===== config.mk =====
export PLATFORM = asap7
export DESIGN_NAME = mc_control
export DESIGN_NICKNAME = d
export VERILOG_FILES = /design/src/rtl/mc_control.sv
export SDC_FILE = /design/constraint.sdc
export NUM_CORES = 1
export LEC_CHECK = 0
export ABC_CLOCK_PERIOD_IN_PS = 640
export BUFFER_PORTS_ARGS = -buffer_cell BUFx2_ASAP7_75t_R
export CAP_MARGIN = 10
export CELL_PAD_IN_SITES_DETAIL_PLACEMENT = 1
export CELL_PAD_IN_SITES_GLOBAL_PLACEMENT = 2
export CORE_MARGIN = 1
export CORE_UTILIZATION = 24
export CORNER = TC
export CTS_CLUSTER_SIZE = 30
export DETAILED_ROUTE_END_ITERATION = 8
export PLACE_DENSITY = 0.56
export SYNTH_ARGS = -nofsm -noshare
export SYNTH_HDL_FRONTEND = slang
export SYNTH_SLANG_ARGS = --single-unit

===== constraint.sdc =====
# times in ps, capacitances in fF
create_clock -name clock -period 640 [get_ports clock]
set_clock_uncertainty 15 [all_clocks]
set_input_delay 96 -clock clock [delete_from_list [all_inputs] [get_ports clock]]
set_output_delay 96 -clock clock [all_outputs]
set_load 1 [all_outputs]

===== src/rtl/mc_control.sv =====
// mc_control: multi-cycle sequencer for the 16-bit, 4-register CPU datapath.
// It steps one shared ALU through fetch, decode, execute and writeback, runs
// the instruction-memory request/ready handshake and drives every datapath
// write enable. Outputs decode the registered state, the opcode and, in FETCH
// only, imem_ready.
//
// state  | meaning
// -------+------------------------------------------------------------------
// IDLE   | stopped; waits for run
// FETCH  | request instruction; on imem_ready load IR and PC <= PC + PC_INC
// DECODE | latch A/B; route arithmetic ops, HALT_OP, or flag an illegal op
// EXEC   | ALU works on A and B/immediate; result latched into ALUOut
// WB     | ALUOut written to the register file; instruction retires
// HALT   | halted; left only through reset

module mc_control #(
    parameter logic [3:0] HALT_OP = 4'b1111,
    parameter int         PC_INC  = 2,
    parameter int         TIMEOUT = 15,
    parameter int         CNT_W   = 16
) (
    input  logic             clock,
    input  logic             reset,
    input  logic             run,
    input  logic [3:0]       instr_op,
    input  logic             imem_ready,
    output logic             imem_req,
    output logic             ir_write,
    output logic             pc_write,
    output logic             ab_write,
    output logic             aluout_write,
    output logic             reg_write,
    output logic             reg_dst,
    output logic             alu_sel_a,
    output logic [1:0]       alu_sel_b,
    output logic [3:0]       alu_ctl,
    output logic             busy,
    output logic             halted,
    output logic             illegal,
    output logic             fetch_err,
    output logic [CNT_W-1:0] instr_count
);

    // The PC is a byte address of 16-bit instructions, so the step must be even.
    if ((PC_INC <= 0) || ((PC_INC % 2) != 0)) begin : g_bad_pc_inc
        $error("mc_control: PC_INC must be a positive even byte step");
    end

    // Fetch wait timer: down-counter loaded on entry to FETCH; the FETCH cycle
    // that sees it at zero with no imem_ready is the TIMEOUT-th wait cycle.
    localparam int WAIT_W = (TIMEOUT > 1) ? $clog2(TIMEOUT) : 1;
    localparam logic [WAIT_W-1:0] WAIT_LOAD = WAIT_W'((TIMEOUT > 0) ? (TIMEOUT - 1) : 0);

    localparam logic [3:0] OP_ADDI = 4'b0111;

    typedef enum logic [2:0] {
        S_IDLE,
        S_FETCH,
        S_DECODE,
        S_EXEC,
        S_WB,
        S_HALT
    } state_t;

    state_t            state;
    logic [WAIT_W-1:0] wait_cnt;

    function automatic logic [3:0] op_alu_ctl(input logic [3:0] op);
        logic [3:0] ctl;
        ctl = 4'b0000;
        case (op)
            4'b0000: ctl = 4'b0010;  // ADD
            4'b0001: ctl = 4'b0110;  // SUB
            4'b0010: ctl = 4'b0000;  // AND
            4'b0011: ctl = 4'b0001;  // OR
            4'b0100: ctl = 4'b1100;  // NOR
            4'b0101: ctl = 4'b1101;  // NAND
            4'b0110: ctl = 4'b0111;  // SLT
            4'b0111: ctl = 4'b0010;  // ADDI
            default: ctl = 4'b0000;
        endcase
        return ctl;
    endfunction

    // State sequencing, fetch wait timer, sticky flags and retired-instruction count.
    always_ff @(posedge clock or posedge reset) begin
        if (reset) begin
            state       <= S_IDLE;
            wait_cnt    <= WAIT_LOAD;
            illegal     <= 1'b0;
            fetch_err   <= 1'b0;
            instr_count <= '0;
        end else begin
            case (state)
                S_IDLE: begin
                    if (run) begin
                        state    <= S_FETCH;
                        wait_cnt <= WAIT_LOAD;
                    end
                end
                S_FETCH: begin
                    if (imem_ready) begin
                        state <= S_DECODE;
                    end else if ((TIMEOUT > 0) && (wait_cnt == '0)) begin
                        fetch_err <= 1'b1;
                        state     <= S_HALT;
                    end else begin
                        wait_cnt <= wait_cnt - 1'b1;
                    end
                end
                S_DECODE: begin
                    if (instr_op == HALT_OP) begin
                        state <= S_HALT;
                        if (instr_count != '1) begin
                            instr_count <= instr_count + 1'b1;
                        end
                    end else if (!instr_op[3]) begin
                        state <= S_EXEC;
                    end else begin
                        // Undefined opcode: dropped without retiring.
                        illegal <= 1'b1;
                        if (run) begin
                            state    <= S_FETCH;
                            wait_cnt <= WAIT_LOAD;
                        end else begin
                            state <= S_IDLE;
                        end
                    end
                end
                S_EXEC: begin
                    state <= S_WB;
                end
                S_WB: begin
                    if (instr_count != '1) begin
                        instr_count <= instr_count + 1'b1;
                    end
                    if (run) begin
                        state    <= S_FETCH;
                        wait_cnt <= WAIT_LOAD;
                    end else begin
                        state <= S_IDLE;
                    end
                end
                S_HALT: begin
                    state <= S_HALT;
                end
                default: begin
                    state <= S_IDLE;
                end
            endcase
        end
    end

    // Datapath controls decoded from the current state and opcode.
    always_comb begin
        imem_req     = 1'b0;
        ir_write     = 1'b0;
        pc_write     = 1'b0;
        ab_write     = 1'b0;
        aluout_write = 1'b0;
        reg_write    = 1'b0;
        reg_dst      = 1'b0;
        alu_sel_a    = 1'b0;
        alu_sel_b    = 2'b00;
        alu_ctl      = 4'b0000;
        halted       = 1'b0;
        case (state)
            S_FETCH: begin
                imem_req  = 1'b1;
                alu_sel_a = 1'b1;
                alu_sel_b = 2'b01;
                alu_ctl   = 4'b0010;
                ir_write  = imem_ready;
                pc_write  = imem_ready;
            end
            S_DECODE: begin
                ab_write = 1'b1;
            end
            S_EXEC: begin
                aluout_write = 1'b1;
                alu_sel_b    = (instr_op == OP_ADDI) ? 2'b10 : 2'b00;
                alu_ctl      = op_alu_ctl(instr_op);
            end
            S_WB: begin
                reg_write = 1'b1;
                reg_dst   = (instr_op != OP_ADDI);
                alu_sel_b = (instr_op == OP_ADDI) ? 2'b10 : 2'b00;
                alu_ctl   = op_alu_ctl(instr_op);
            end
            S_HALT: begin
                halted = 1'b1;
            end
            default: begin
            end
        endcase
    end

    assign busy = (state != S_IDLE) && (state != S_HALT);

endmodule


-- Word-level counts from Yosys, hierarchy flattened
Memory sizes are Yosys's and may differ from the RTL's.
Cells that the tools add are included.
- bits in registers: 25
- memories: 2
- input bits: 8
- word-level logic and storage cells: 69
- bits in read-only memories: 64
- reductions and logical operators: 13
- eq/ne operators: 17
- multiplexer cells: 28
- bitwise logic cells: 2
- $add $sub $neg: 2
- memory list (name ; words ; bits a word ; rd ports ; clocked after memory_dff ; write ports ; RTL line ; source):
    (name not given) ; 8 ; 4 ; 1 ; 0 ; 0 ; 71 ; case (op)
    (name not given) ; 8 ; 4 ; 1 ; 0 ; 0 ; 71 ;
- operator list (cell ; number):
    $mux W16 ; 2
    $pmux W16 S2 ; 1
    $mux W4 ; 7
    $pmux W4 S3 ; 2
    $pmux W3 S6 ; 1
    $add A16 B1 Y16 const B ; 1
    $ne A16 B16 Y1 const B ; 1
    $mux W3 ; 4
    $ne A2 B2 Y1 const B ; 6
    $mux W1 ; 8
    $eq A3 B2 Y1 const B ; 2
    $eq A3 B3 Y1 const B ; 2
    $ne A3 B3 Y1 const B ; 2
    $reduce_and A3 Y1 ; 2
    $reduce_bool A3 Y1 ; 2
    $reduce_and A5 Y1 ; 1
    $eq A4 B3 Y1 const B ; 1
    $eq A4 B4 Y1 const B ; 1
    $logic_not A4 Y1 ; 1
    $mux W2 ; 2
    $ne A4 B3 Y1 const B ; 1
    $pmux W2 S2 ; 1
    $reduce_and A2 Y1 ; 2
    $reduce_or A2 Y1 ; 2
    other kinds (6) ; 7

-- Depth between registers and ports, before layout
Gate-level depths: netlist of the first run.
- word-level depth: 4
- gate-level depth with buffers: 8

-- Worst setup path after synthesis of the first run
No wires, ideal clock.
- path type: reg-to-reg
- start point: register instr_count[1]
- end point: register instr_count[5]
- path slack: 318.7 ps
- data arrival time: 278.3 ps
- library setup time: 28.1 ps
- cell stages (with the launch flop): 7
- buffers on the path: 1
- cells stage by stage: DFFASRHQNx1 > OR5x1 > OR2x2 > OR5x1 > BUFx6f > AND3x2 > XNOR2x1
- word-level cells in the longest chain between the ends: 4
- ends and longest elaborated chain (element ; RTL line ; source):
    start, declared ; 41 ; output logic [CNT_W-1:0] instr_count
    start signal, assigned ; 115 ; instr_count <= instr_count + 1'b1;
    start signal, assigned ; 135 ; instr_count <= instr_count + 1'b1;
    $add A16 B1 Y16 or $ne A16 B16 Y1 (tied branches) ; -- ;
    $mux W16 * ; 114, 134 ;
    $mux W16 ; 112 ; if (instr_op == HALT_OP) begin
    $pmux W16 S2 * ; 94 ; case (state)
Every way passes the cells marked *; elsewhere a longest branch is shown, timed or not. The select of a mux whose other input is x is not followed.
A chain may end at the register's enable or synchronous reset.

-- Worst setup path after layout of the first run
- start point: register state[2]
- end point: output port alu_ctl[0]
- word-level cells in the longest chain between the ends: 2
- ends and longest elaborated chain (element ; RTL line ; source):
    start, declared ; 65 ; state_t state;
    start signal, assigned ; 88 ; state <= S_IDLE;
    start signal, assigned ; 97 ; state <= S_FETCH;
    start signal, assigned ; 103 ; state <= S_DECODE;
    $eq A3 B3 Y1 (tied with other cells) ; 167 ; case (state)
    $pmux W4 S3 * ; 167 ;
    end, declared ; 36 ; output logic [3:0] alu_ctl,
Every way passes the cells marked *; elsewhere a longest branch is shown, timed or not.

==> flow_metrics.py, run 1 <==
metrics = {
    "pwr": {
        "combPwrFrac": 0.528,
        "switching_share": 0.421,
        "p_seq_frac": 0.391,
        "pwr-share-clk": 0.080,
        "leakage_nw": 19.8,
        "switchingPower_mw": 0.108,
        "p_int_mw": 0.149,
        "powerDensity_nw_per_um2": 8890,
        "peakVddDrop_mv": 1.48,
    },
    "clock_tree": {
        "clkTransAtPathRegs_ps": 45,
        "insertion_delay_ps": 51,
        "root_buffer": "BUFx2",
        "cts_buffers": 3,
        "cts_tree": "done",
        "clk_path_buf_depth": 2,
        "htreeDepth": 1,
        "post_cts_resized": 0,
        "hold_buffers": 0,
        "cts_setup_buffers": 0,
        "cts_sinks": 25,
    },
    "timing": {
        "setup_ws_ps": 208,
        "worst_pin_slew_ps": 223,
        "setup_tns_ps": 0,
        "slew_viol_final": 0,
        "timing.final.crit_share": 0.675,
        "rsz0062_at_grt": "false",
        "hold_viol_final": 0,
        "slew_headroom": 0.303,
        "setup_violations": 0,
        "layout_min_cycle_time_ps": 432,
        "max_freq_ghz": 2.31,
    },
    "place": {
        "dp.cells": 298,
        "hpwl_um": 369,
        "portBuffers": 41,
        "pre_cts_ws_ps": 272,
        "place_congestion": 0.510,
        "placed_area_um2": 28.6,
    },
    "logic_synthesis": {
        "synth_common_cells": "INVx1 (32), DFFASRHQNx1 (25), AND3x1 (12)",
        "yosysMostFrequentCell": "INVx1",
        "synth_top_area_share": 0.405,
        "synth_cells": 172,
        "syn_area_um2": 23.4,
        "async_reset_ff_frac": 1.00,
        "netlist-cell-type-count": 31,
        "yosysSeqAreaShare": 0.405,
        "yosysTopAreaCell": "DFFASRHQNx1",
        "yosys_warnings": 1,
        "ys_ff_latch": 25,
        "synth_ff_type": "DFFASRHQNx1",
        "syn_avg_cell_area_um2": 0.136,
        "synth.area.top_cells": "DFFASRHQNx1 (41%), XNOR2x1 (8.2%), INVx1 (6.0%)",
    },
    "grt": {
        "grt_max_degree": 26,
        "grt_usage": 0.0435,
        "grt.overflow.total": 0,
        "grt_pass1_wl_um": 782,
        "grt_pass1_vias": 1642,
    },
    "finish": {
        "diodes": 0,
        "final_nets": 239,
        "regArea_um2": 9.48,
        "fill_cells": 562,
        "fin_cells": 302,
        "multi_input_area_um2": 11.4,
        "drive_gt1_frac": 0.317,
        "fin_util": 0.302,
        "area_growth_pct": 23.5,
        "fin_area_um2": 28.9,
    },
    "worst_setup_path": {
        "start_kind": "flip-flop",
        "cp_cell_sequence": "INVx2 > AND3x1 > NOR2x1 > NOR2x1 > OA211x2 > BUFx2",
        "cp_max_fo": 10,
        "crit_required_ps": 529,
        "path_class": "flip-flop to output port",
        "critPathLaunch": "state[2]$_DFFE_PP0P_",
        "cp_data_arrival_time_ps": 321,
        "critPathMaxStageDelay_ps": 104,
        "crit_top_cell": "NOR2x1",
        "rr_startpoint": "state[1]$_DFFE_PP0P_",
        "end_kind": "output port",
        "slowest_stage": "DFFASRHQNx1",
    },
    "die": {
        "die_h_um": 11.9,
        "core_um2": 95.5,
        "io_pins": 42,
        "fp.dieArea_um2": 141,
        "initial_core_util": 0.245,
        "fp.dieW_um": 11.9,
        "fp-row-count": 36,
    },
    "routing": {
        "drtPass1Iterations": 3,
        "drt_wl_total_um": 478,
        "drc": 0,
        "ant_nets": 0,
        "drt_iter0_drc": 29,
        "viasPerCell": 5.44,
        "post_drt_wl_per_cell_um": 1.58,
        "vias": 1643,
    },
    "run_status": {
        "status": "finished, final reports clean",
    },
    "worst_hold_path": {
        "min_from": "illegal$_DFFE_PP0P_",
        "worstHoldPathType": "flip-flop to flip-flop",
    },
    "job": {
        "max-cap-violations": 0,
    },
}
area by class of cell:
cell class                 count  area share
timing repair buffer          41       0.103
tie                           25      0.0379
tap                           72      0.0727
clock buffer                   4      0.0101
inverter                      34      0.0525
multi-input combinational    101       0.395
sequential                    25       0.328
worst paths after layout:
kind,to,slack (ps),cells past startpoint
hold reg to reg,illegal$_DFFE_PP0P_,38,1
setup reg to reg,instr_count[12]$_DFFE_PP0P_,280,5
hold / removal,illegal$_DFFE_PP0P_,38,1
setup / recovery,alu_ctl[0],208,6
max in group asynchronous,wait_cnt[3]$_DFFE_PP1P_,445,2
min in group asynchronous,fetch_err$_DFFE_PP0P_,79,2
critical path, delay by kind of cell (launching register included):
family	cells	cell delay (ps)
simple gates	3	90
flops	1	104
buf+inv	2	44
compound gates	1	29
layout by cell type, fill, tap and decap left out, types with 5 or more instances in the layout:
cell type / Yosys / layout
DFFASRHQNx1: 25 / 25
TIEHIx1: 1 / 25
XNOR2x1: 11 / 11
NAND2x1: 5 / 5
INVx1: 32 / 32
AND4x1: 7 / 7
NOR2x1: 6 / 6
AND3x1: 12 / 12
AO21x1: 11 / 11
BUFx2: 6 / 45
through the flow:
step                total power, mW  hold WS [ps]
finish                        0.257          38.3
CTS                           0.261          38.8
global placement              0.242          41.1
detailed placement            0.241          40.9
floorplan                     0.208          38.5
global route                  0.271          39.9
registers in the layout, summed over array words and instances, names as in the netlist:
signal and flops:
instr_count 16, wait_cnt 4, state 3, fetch_err 1, illegal 1
power groups by stage:
| stage | sequential (mW) | clock [mW] | combinational, mW |
|---|---|---|---|
| floorplan | 0.0924 | 0 | 0.116 |
| global placement | 0.103 | 0 | 0.139 |
| detailed placement | 0.103 | 0 | 0.138 |
| CTS | 0.101 | 0.0213 | 0.138 |
| global route | 0.104 | 0.0223 | 0.145 |
| finish | 0.101 | 0.0206 | 0.136 |
metal layers:
metal / global-route usage / vias to the layer above / routed length, um
M1: - / 640 / -
M2: 0.0954 / 914 / 191
M3: 0.0845 / 68 / 230
M4: 0.0163 / 21 / 36
M5: 0.0175 / 0 / 20
M6: 0 / 0 / 0
M7: 0 / - / 0
logic make-up after synthesis:
| group | count (synthesis) | share of synthesized area |
|---|---|---|
| AOI/OAI and AO/OA | 30 | 0.138 |
| buffers and inverters | 45 | 0.105 |
| other | 1 | 0.00187 |
| DFF | 25 | 0.405 |
| and+or+nand+nor | 55 | 0.233 |
| xor gates and xnor gates | 16 | 0.117 |
Power figures use the tool's default switching activity.
==> run 2: changes to the inputs <==
--- a/config.mk
+++ b/config.mk
@@ -5,7 +5,7 @@
 export SDC_FILE = /design/constraint.sdc
 export NUM_CORES = 1
 export LEC_CHECK = 0
-export ABC_CLOCK_PERIOD_IN_PS = 640
+export ABC_CLOCK_PERIOD_IN_PS = 390
 export BUFFER_PORTS_ARGS = -buffer_cell BUFx2_ASAP7_75t_R
 export CAP_MARGIN = 10
 export CELL_PAD_IN_SITES_DETAIL_PLACEMENT = 1
@@ -15,7 +15,7 @@
 export CORNER = TC
 export CTS_CLUSTER_SIZE = 30
 export DETAILED_ROUTE_END_ITERATION = 8
-export PLACE_DENSITY = 0.56
+export PLACE_DENSITY = 0.58
 export SYNTH_ARGS = -nofsm -noshare
 export SYNTH_HDL_FRONTEND = slang
 export SYNTH_SLANG_ARGS = --single-unit
==> constraint.sdc (replaced) <==
# times in ps, capacitances in fF
create_clock -name clock -period 390 [get_ports clock]
set_clock_uncertainty 15 [all_clocks]
set_input_delay 58.5 -clock clock [delete_from_list [all_inputs] [get_ports clock]]
set_output_delay 58.5 -clock clock [all_outputs]
set_load 1 [all_outputs]
==> flow_metrics.py, run 2 (synthesized netlist as in run 1, its figures left out) <==
metrics = {
    "run_status": {
        "status": "finished, final reports clean",
    },
    "timing": {
        "rsz0062_at_grt": "false",
        "layout_min_cycle_time_ps": 357,
        "max_freq_ghz": 2.80,
        "hold_viol_final": 0,
        "slew_headroom": 0.684,
        "timing.final.crit_share": 0.915,
        "setup_violations": 0,
        "worst_pin_slew_ps": 101,
        "slew_viol_final": 0,
        "setup_tns_ps": 0,
    },
    "routing": {
        "viasPerCell": 5.41,
        "drt_wl_total_um": 495,
        "drc": 0,
        "vias": 1666,
        "drtPass1Iterations": 2,
        "post_drt_wl_per_cell_um": 1.61,
        "drt_iter0_drc": 33,
        "ant_nets": 0,
    },
    "finish": {
        "largest_register_ffs": 16,
        "diodes": 0,
        "area_growth_pct": 26.3,
        "fill_cells": 553,
        "top_regs": "instr_count x16, wait_cnt x4, state x3",
        "fin_util": 0.309,
        "fin_area_um2": 29.5,
        "top_register": "instr_count",
        "final_nets": 245,
        "drive_gt1_frac": 0.335,
        "final_cell_mix": "BUFx2 (44), INVx1 (32), DFFASRHQNx1 (25), TIEHIx1 (25), AND3x1 (12)",
        "final_common_cell": "BUFx2",
    },
    "place": {
        "placed_area_um2": 28.9,
        "place_congestion": 0.515,
        "portBuffers": 41,
        "hpwl_um": 387,
    },
    "die": {
        "fp.dieArea_um2": 141,
        "io_pins": 42,
        "initial_core_util": 0.245,
        "die_h_um": 11.9,
        "core_um2": 95.5,
        "fp-row-count": 36,
        "fp.dieW_um": 11.9,
    },
    "pwr": {
        "combPwrFrac": 0.560,
        "peakVddDrop_mv": 2.62,
        "p_seq_frac": 0.344,
        "power.total_mw": 0.443,
        "switchingPower_mw": 0.183,
        "powerDensity_nw_per_um2": 15000,
        "leakage_nw": 20.7,
        "p_int_mw": 0.261,
        "switching_share": 0.412,
        "pwr-share-clk": 0.096,
    },
    "clock_tree": {
        "clk_path_buf_depth": 2,
        "cts_tree": "done",
        "post_cts_resized": 0,
        "root_buffer": "BUFx2",
        "cts_sinks": 25,
        "hold_buffers": 0,
        "insertion_delay_ps": 53,
        "cts_buffers": 3,
        "clkTransAtPathRegs_ps": 43,
        "htreeDepth": 1,
        "cts_setup_buffers": 2,
    },
    "grt": {
        "grt_usage": 0.0442,
        "grt_pass1_vias": 1638,
        "grt_pass1_wl_um": 792,
        "grt_max_degree": 17,
        "grt.overflow.total": 0,
    },
    "job": {
        "max-cap-violations": 0,
    },
    "worst_setup_path": {
        "cp_data_arrival_time_ps": 283,
        "start_kind": "flip-flop",
        "crit_required_ps": 317,
        "cp_max_fo": 9,
        "critPathLaunch": "state[2]$_DFFE_PP0P_",
        "rrSetupSlack_ps": 42,
        "end_kind": "output port",
        "rr_startpoint": "instr_count[2]$_DFFE_PP0P_",
        "path_class": "flip-flop to output port",
    },
    "worst_hold_path": {
        "worstHoldPathType": "input pin to async pin",
    },
}
-- run 2: cell count changes in the layout (fill, tap and decap cells not counted), sizes merged --
cell	delta
BUF	+6
-- run 2: cell type report --
cell class                      count  area [um2]  area share
Clock buffer                        4       0.423      0.0143
Inverter                           34        1.52      0.0513
Multi-Input combinational cell    101        11.4       0.386
Sequential cell                    25        9.48       0.321
Tap cell                           72        2.10      0.0711
Tie cell                           25        1.09      0.0370
Timing Repair Buffer               47        3.51       0.119
-- run 2: metrics by stage --
stage	worst slack (ps)	hold WS, ps	instances
finish	33.0	3.71	308
global route	18.9	5.11	308
CTS	29.6	4.72	308
detailed placement	42.7	41.0	302
global placement	44.8	40.8	302
floorplan	68.7	38.5	196
-- run 2: routing by layer --
layer | GRT usage | wire [um] | vias to the layer above
M1 | - | - | 652
M2 | 0.0964 | 200 | 936
M3 | 0.0876 | 241 | 62
M6 | 0 | 0 | 0
M5 | 0.00813 | 10 | 0
M4 | 0.0238 | 43 | 16
M7 | 0 | 0 | -
-- run 2: power by group through the flow --
stage | registers [mW] | logic, mW | clock network, mW
2_1_floorplan | 0.152 | 0.190 | 0
3_3_place_gp | 0.160 | 0.244 | 0
3_5_place_dp | 0.160 | 0.244 | 0
4_1_cts | 0.154 | 0.252 | 0.0443
5_1_grt | 0.156 | 0.264 | 0.0459
6_report | 0.153 | 0.248 | 0.0427
-- run 2: worst max-delay path, stage by stage (launching register included) --
cell         delay [ps]
DFFASRHQNx1          73
BUFx3                34
AND3x1               26
NOR2x1               16
NOR2x1               20
OA211x2              42
BUFx2                21
-- run 2: final timing paths --
check / to / cells past startpoint
worst max-delay path: alu_ctl[0] / 6
worst min-delay path: fetch_err$_DFFE_PP0P_ / 2
worst max register to register: instr_count[12]$_DFFE_PP0P_ / 5
worst min register to register: illegal$_DFFE_PP0P_ / 1
max in group asynchronous: instr_count[13]$_DFFE_PP0P_ / 3
min in group clock: fetch_err$_DFFE_PP0P_ / 3
==> run 3: changes to the inputs <==
==> config.mk (replaced) <==
export PLATFORM = asap7
export DESIGN_NAME = mc_control
export DESIGN_NICKNAME = d
export VERILOG_FILES = /design/src/rtl/mc_control.sv
export SDC_FILE = /design/constraint.sdc
export NUM_CORES = 1
export LEC_CHECK = 0
export ABC_CLOCK_PERIOD_IN_PS = 411
export BUFFER_PORTS_ARGS = -buffer_cell BUFx4_ASAP7_75t_R
export CAP_MARGIN = 10
export CELL_PAD_IN_SITES_DETAIL_PLACEMENT = 1
export CELL_PAD_IN_SITES_GLOBAL_PLACEMENT = 2
export CORE_MARGIN = 1
export CORE_UTILIZATION = 24
export CORNER = TC
export CTS_CLUSTER_SIZE = 30
export DETAILED_ROUTE_END_ITERATION = 8
export PLACE_DENSITY = 0.56
export SYNTH_ARGS = -nofsm -noshare
export SYNTH_HDL_FRONTEND = slang
export SYNTH_SLANG_ARGS = --single-unit
==> constraint.sdc (replaced) <==
# times in ps, capacitances in fF
create_clock -name clock -period 411 [get_ports clock]
set_clock_uncertainty 15 [all_clocks]
set_input_delay 61.65 -clock clock [delete_from_list [all_inputs] [get_ports clock]]
set_output_delay 61.65 -clock clock [all_outputs]
set_load 1 [all_outputs]
==> flow_metrics.py, run 3 (synthesized netlist as in run 1, its figures left out) <==
metrics = {
    "routing": {
        "drtPass1Iterations": 3,
        "vias": 1698,
        "ant_nets": 0,
        "post_drt_wl_per_cell_um": 1.56,
        "viasPerCell": 5.48,
        "drt_iter0_drc": 35,
        "drc": 0,
        "wl_m3_um": 230,
        "drt_wl_total_um": 485,
        "wl_m2_um": 201,
        "route.m4.wl_um": 34,
    },
    "finish": {
        "top_register": "instr_count",
        "final_common_cell": "BUFx4",
        "area_growth_pct": 32.2,
        "top_regs": "instr_count x16, wait_cnt x4, state x3",
        "diodes": 0,
        "largest_register_ffs": 16,
        "drive_gt1_frac": 0.340,
        "final_nets": 247,
        "final_cell_mix": "BUFx4 (41), INVx1 (32), DFFASRHQNx1 (25), TIEHIx1 (25), AND3x1 (12)",
        "fin_cells": 310,
        "fin_util": 0.324,
    },
    "worst_setup_path": {
        "crit_required_ps": 334,
        "cp_cell_sequence": "INVx2 > AND3x1 > NOR2x1 > NOR2x1 > OA211x2 > BUFx4",
        "crit_buf_inv": 2,
        "start_kind": "flip-flop",
        "path_delay_family": "flip-flops",
        "crit_top_cell": "NOR2x1",
        "r2r_cells": 5,
        "cp_data_arrival_time_ps": 309,
        "cp_max_fo": 6,
        "slowest_stage": "DFFASRHQNx1",
        "critPathMaxStageDelay_ps": 91,
        "rr_startpoint": "instr_count[1]$_DFFE_PP0P_",
        "critPathLaunch": "state[2]$_DFFE_PP0P_",
        "path_class": "flip-flop to output port",
        "cp.depth": 6,
        "end_kind": "output port",
    },
    "clock_tree": {
        "root_buffer": "BUFx2",
        "clk_path_buf_depth": 2,
        "post_cts_resized": 0,
        "cts_sinks": 25,
        "htreeDepth": 1,
        "cts_buffers": 3,
        "hold_buffers": 0,
        "insertion_delay_ps": 51,
        "cts_tree": "done",
        "clkTransAtPathRegs_ps": 46,
    },
    "pwr": {
        "leakage_nw": 23.9,
        "p_int_mw": 0.275,
        "power.total_mw": 0.447,
        "switching_share": 0.386,
        "pwr-share-clk": 0.090,
        "switchingPower_mw": 0.173,
        "peakVddDrop_mv": 2.64,
        "combPwrFrac": 0.576,
        "p_seq_frac": 0.335,
        "powerDensity_nw_per_um2": 14500,
    },
    "place": {
        "portBuffers": 41,
        "hpwl_um": 380,
        "place_congestion": 0.493,
        "dp.cells": 301,
    },
    "timing": {
        "worst_pin_slew_ps": 102,
        "max_freq_ghz": 2.59,
        "timing.final.crit_share": 0.938,
        "setup_tns_ps": 0,
        "slew_headroom": 0.681,
        "rsz0062_at_grt": "false",
        "hold_viol_final": 0,
        "setup_violations": 0,
        "whs_ps": 25.7,
        "slew_viol_final": 0,
        "layout_min_cycle_time_ps": 385,
    },
    "grt": {
        "use_m3": 0.0838,
        "grt_pass1_vias": 1689,
        "busiest_layer": "M2",
        "grt_max_degree": 26,
        "grt_pass1_wl_um": 808,
        "m4_usage": 0.0163,
        "grt_usage": 0.0445,
        "grt.overflow.total": 0,
        "use_m2": 0.103,
    },
    "run_status": {
        "status": "finished, final reports clean",
    },
    "die": {
        "core_um2": 95.5,
        "fp.dieW_um": 11.9,
        "io_pins": 42,
        "initial_core_util": 0.245,
        "die_h_um": 11.9,
        "fp-row-count": 36,
        "fp.dieArea_um2": 141,
    },
    "worst_hold_path": {
        "worstHoldPathType": "input pin to async pin",
    },
    "job": {
        "max-cap-violations": 0,
    },
}
## run 3: changes by cell type in the layout (fill, tap and decap cells not counted)
cell   delta
BUFx3     +2
BUFx4    +41
BUFx2    -41
## run 3: worst register-to-register path, delay by kind of cell (launching register included)
family / cells / stage delay [ps]
XOR/XNOR: 1 / 13
flip-flops: 1 / 86
AND/OR/NAND/NOR: 4 / 224
## run 3: final timing paths
| check | slack, ps | end |
|---|---|---|
| setup / recovery | 26 | alu_ctl[0] |
| hold / removal | 26 | state[2]$_DFFE_PP0P_ |
| setup reg to reg | 52 | instr_count[10]$_DFFE_PP0P_ |
| hold reg to reg | 39 | illegal$_DFFE_PP0P_ |
| max in group asynchronous | 306 | wait_cnt[3]$_DFFE_PP1P_ |
| min in group clock | 27 | state[1]$_DFFE_PP0P_ |
## run 3: layer usage
layer	share of wire	vias up
M7	0	-
M1	-	657
M2	0.41	959
M4	0.070	20
M5	0.039	0
M6	0	0
M3	0.47	62
## run 3: area by class of cell
type                    count  area [um2]
multi-input cells         101        11.4
clock buffers               4       0.423
fillers                   556        64.6
inverters                  34        1.52
well taps                  72        2.10
repair buffers             49        4.88
flip-flops and latches     25        9.48
tie cells                  25        1.09
## run 3: power by group through the flow
stage	clock [mW]	sequential (mW)	combinational, mW
after global placement	0	0.157	0.249
after global routing	0.0434	0.154	0.274
after floorplan	0	0.144	0.180
final	0.0401	0.150	0.258
after CTS	0.0417	0.154	0.249
after detailed placement	0	0.157	0.248
## run 3: metrics by stage
step | instance area [um2] | setup slack [ps]
finish | 30.9 | 25.6
global route | 30.9 | 5.63
CTS | 30.5 | 6.47
detailed placement | 30.0 | 57.4
global placement | 30.0 | 60.1
floorplan | 24.4 | 89.7
## run 3: timing repair
action,in CTS,in global routing
setup buffers,0,5
hold endpoints to repair,0,0
endpoints found under the setup margin,0,2
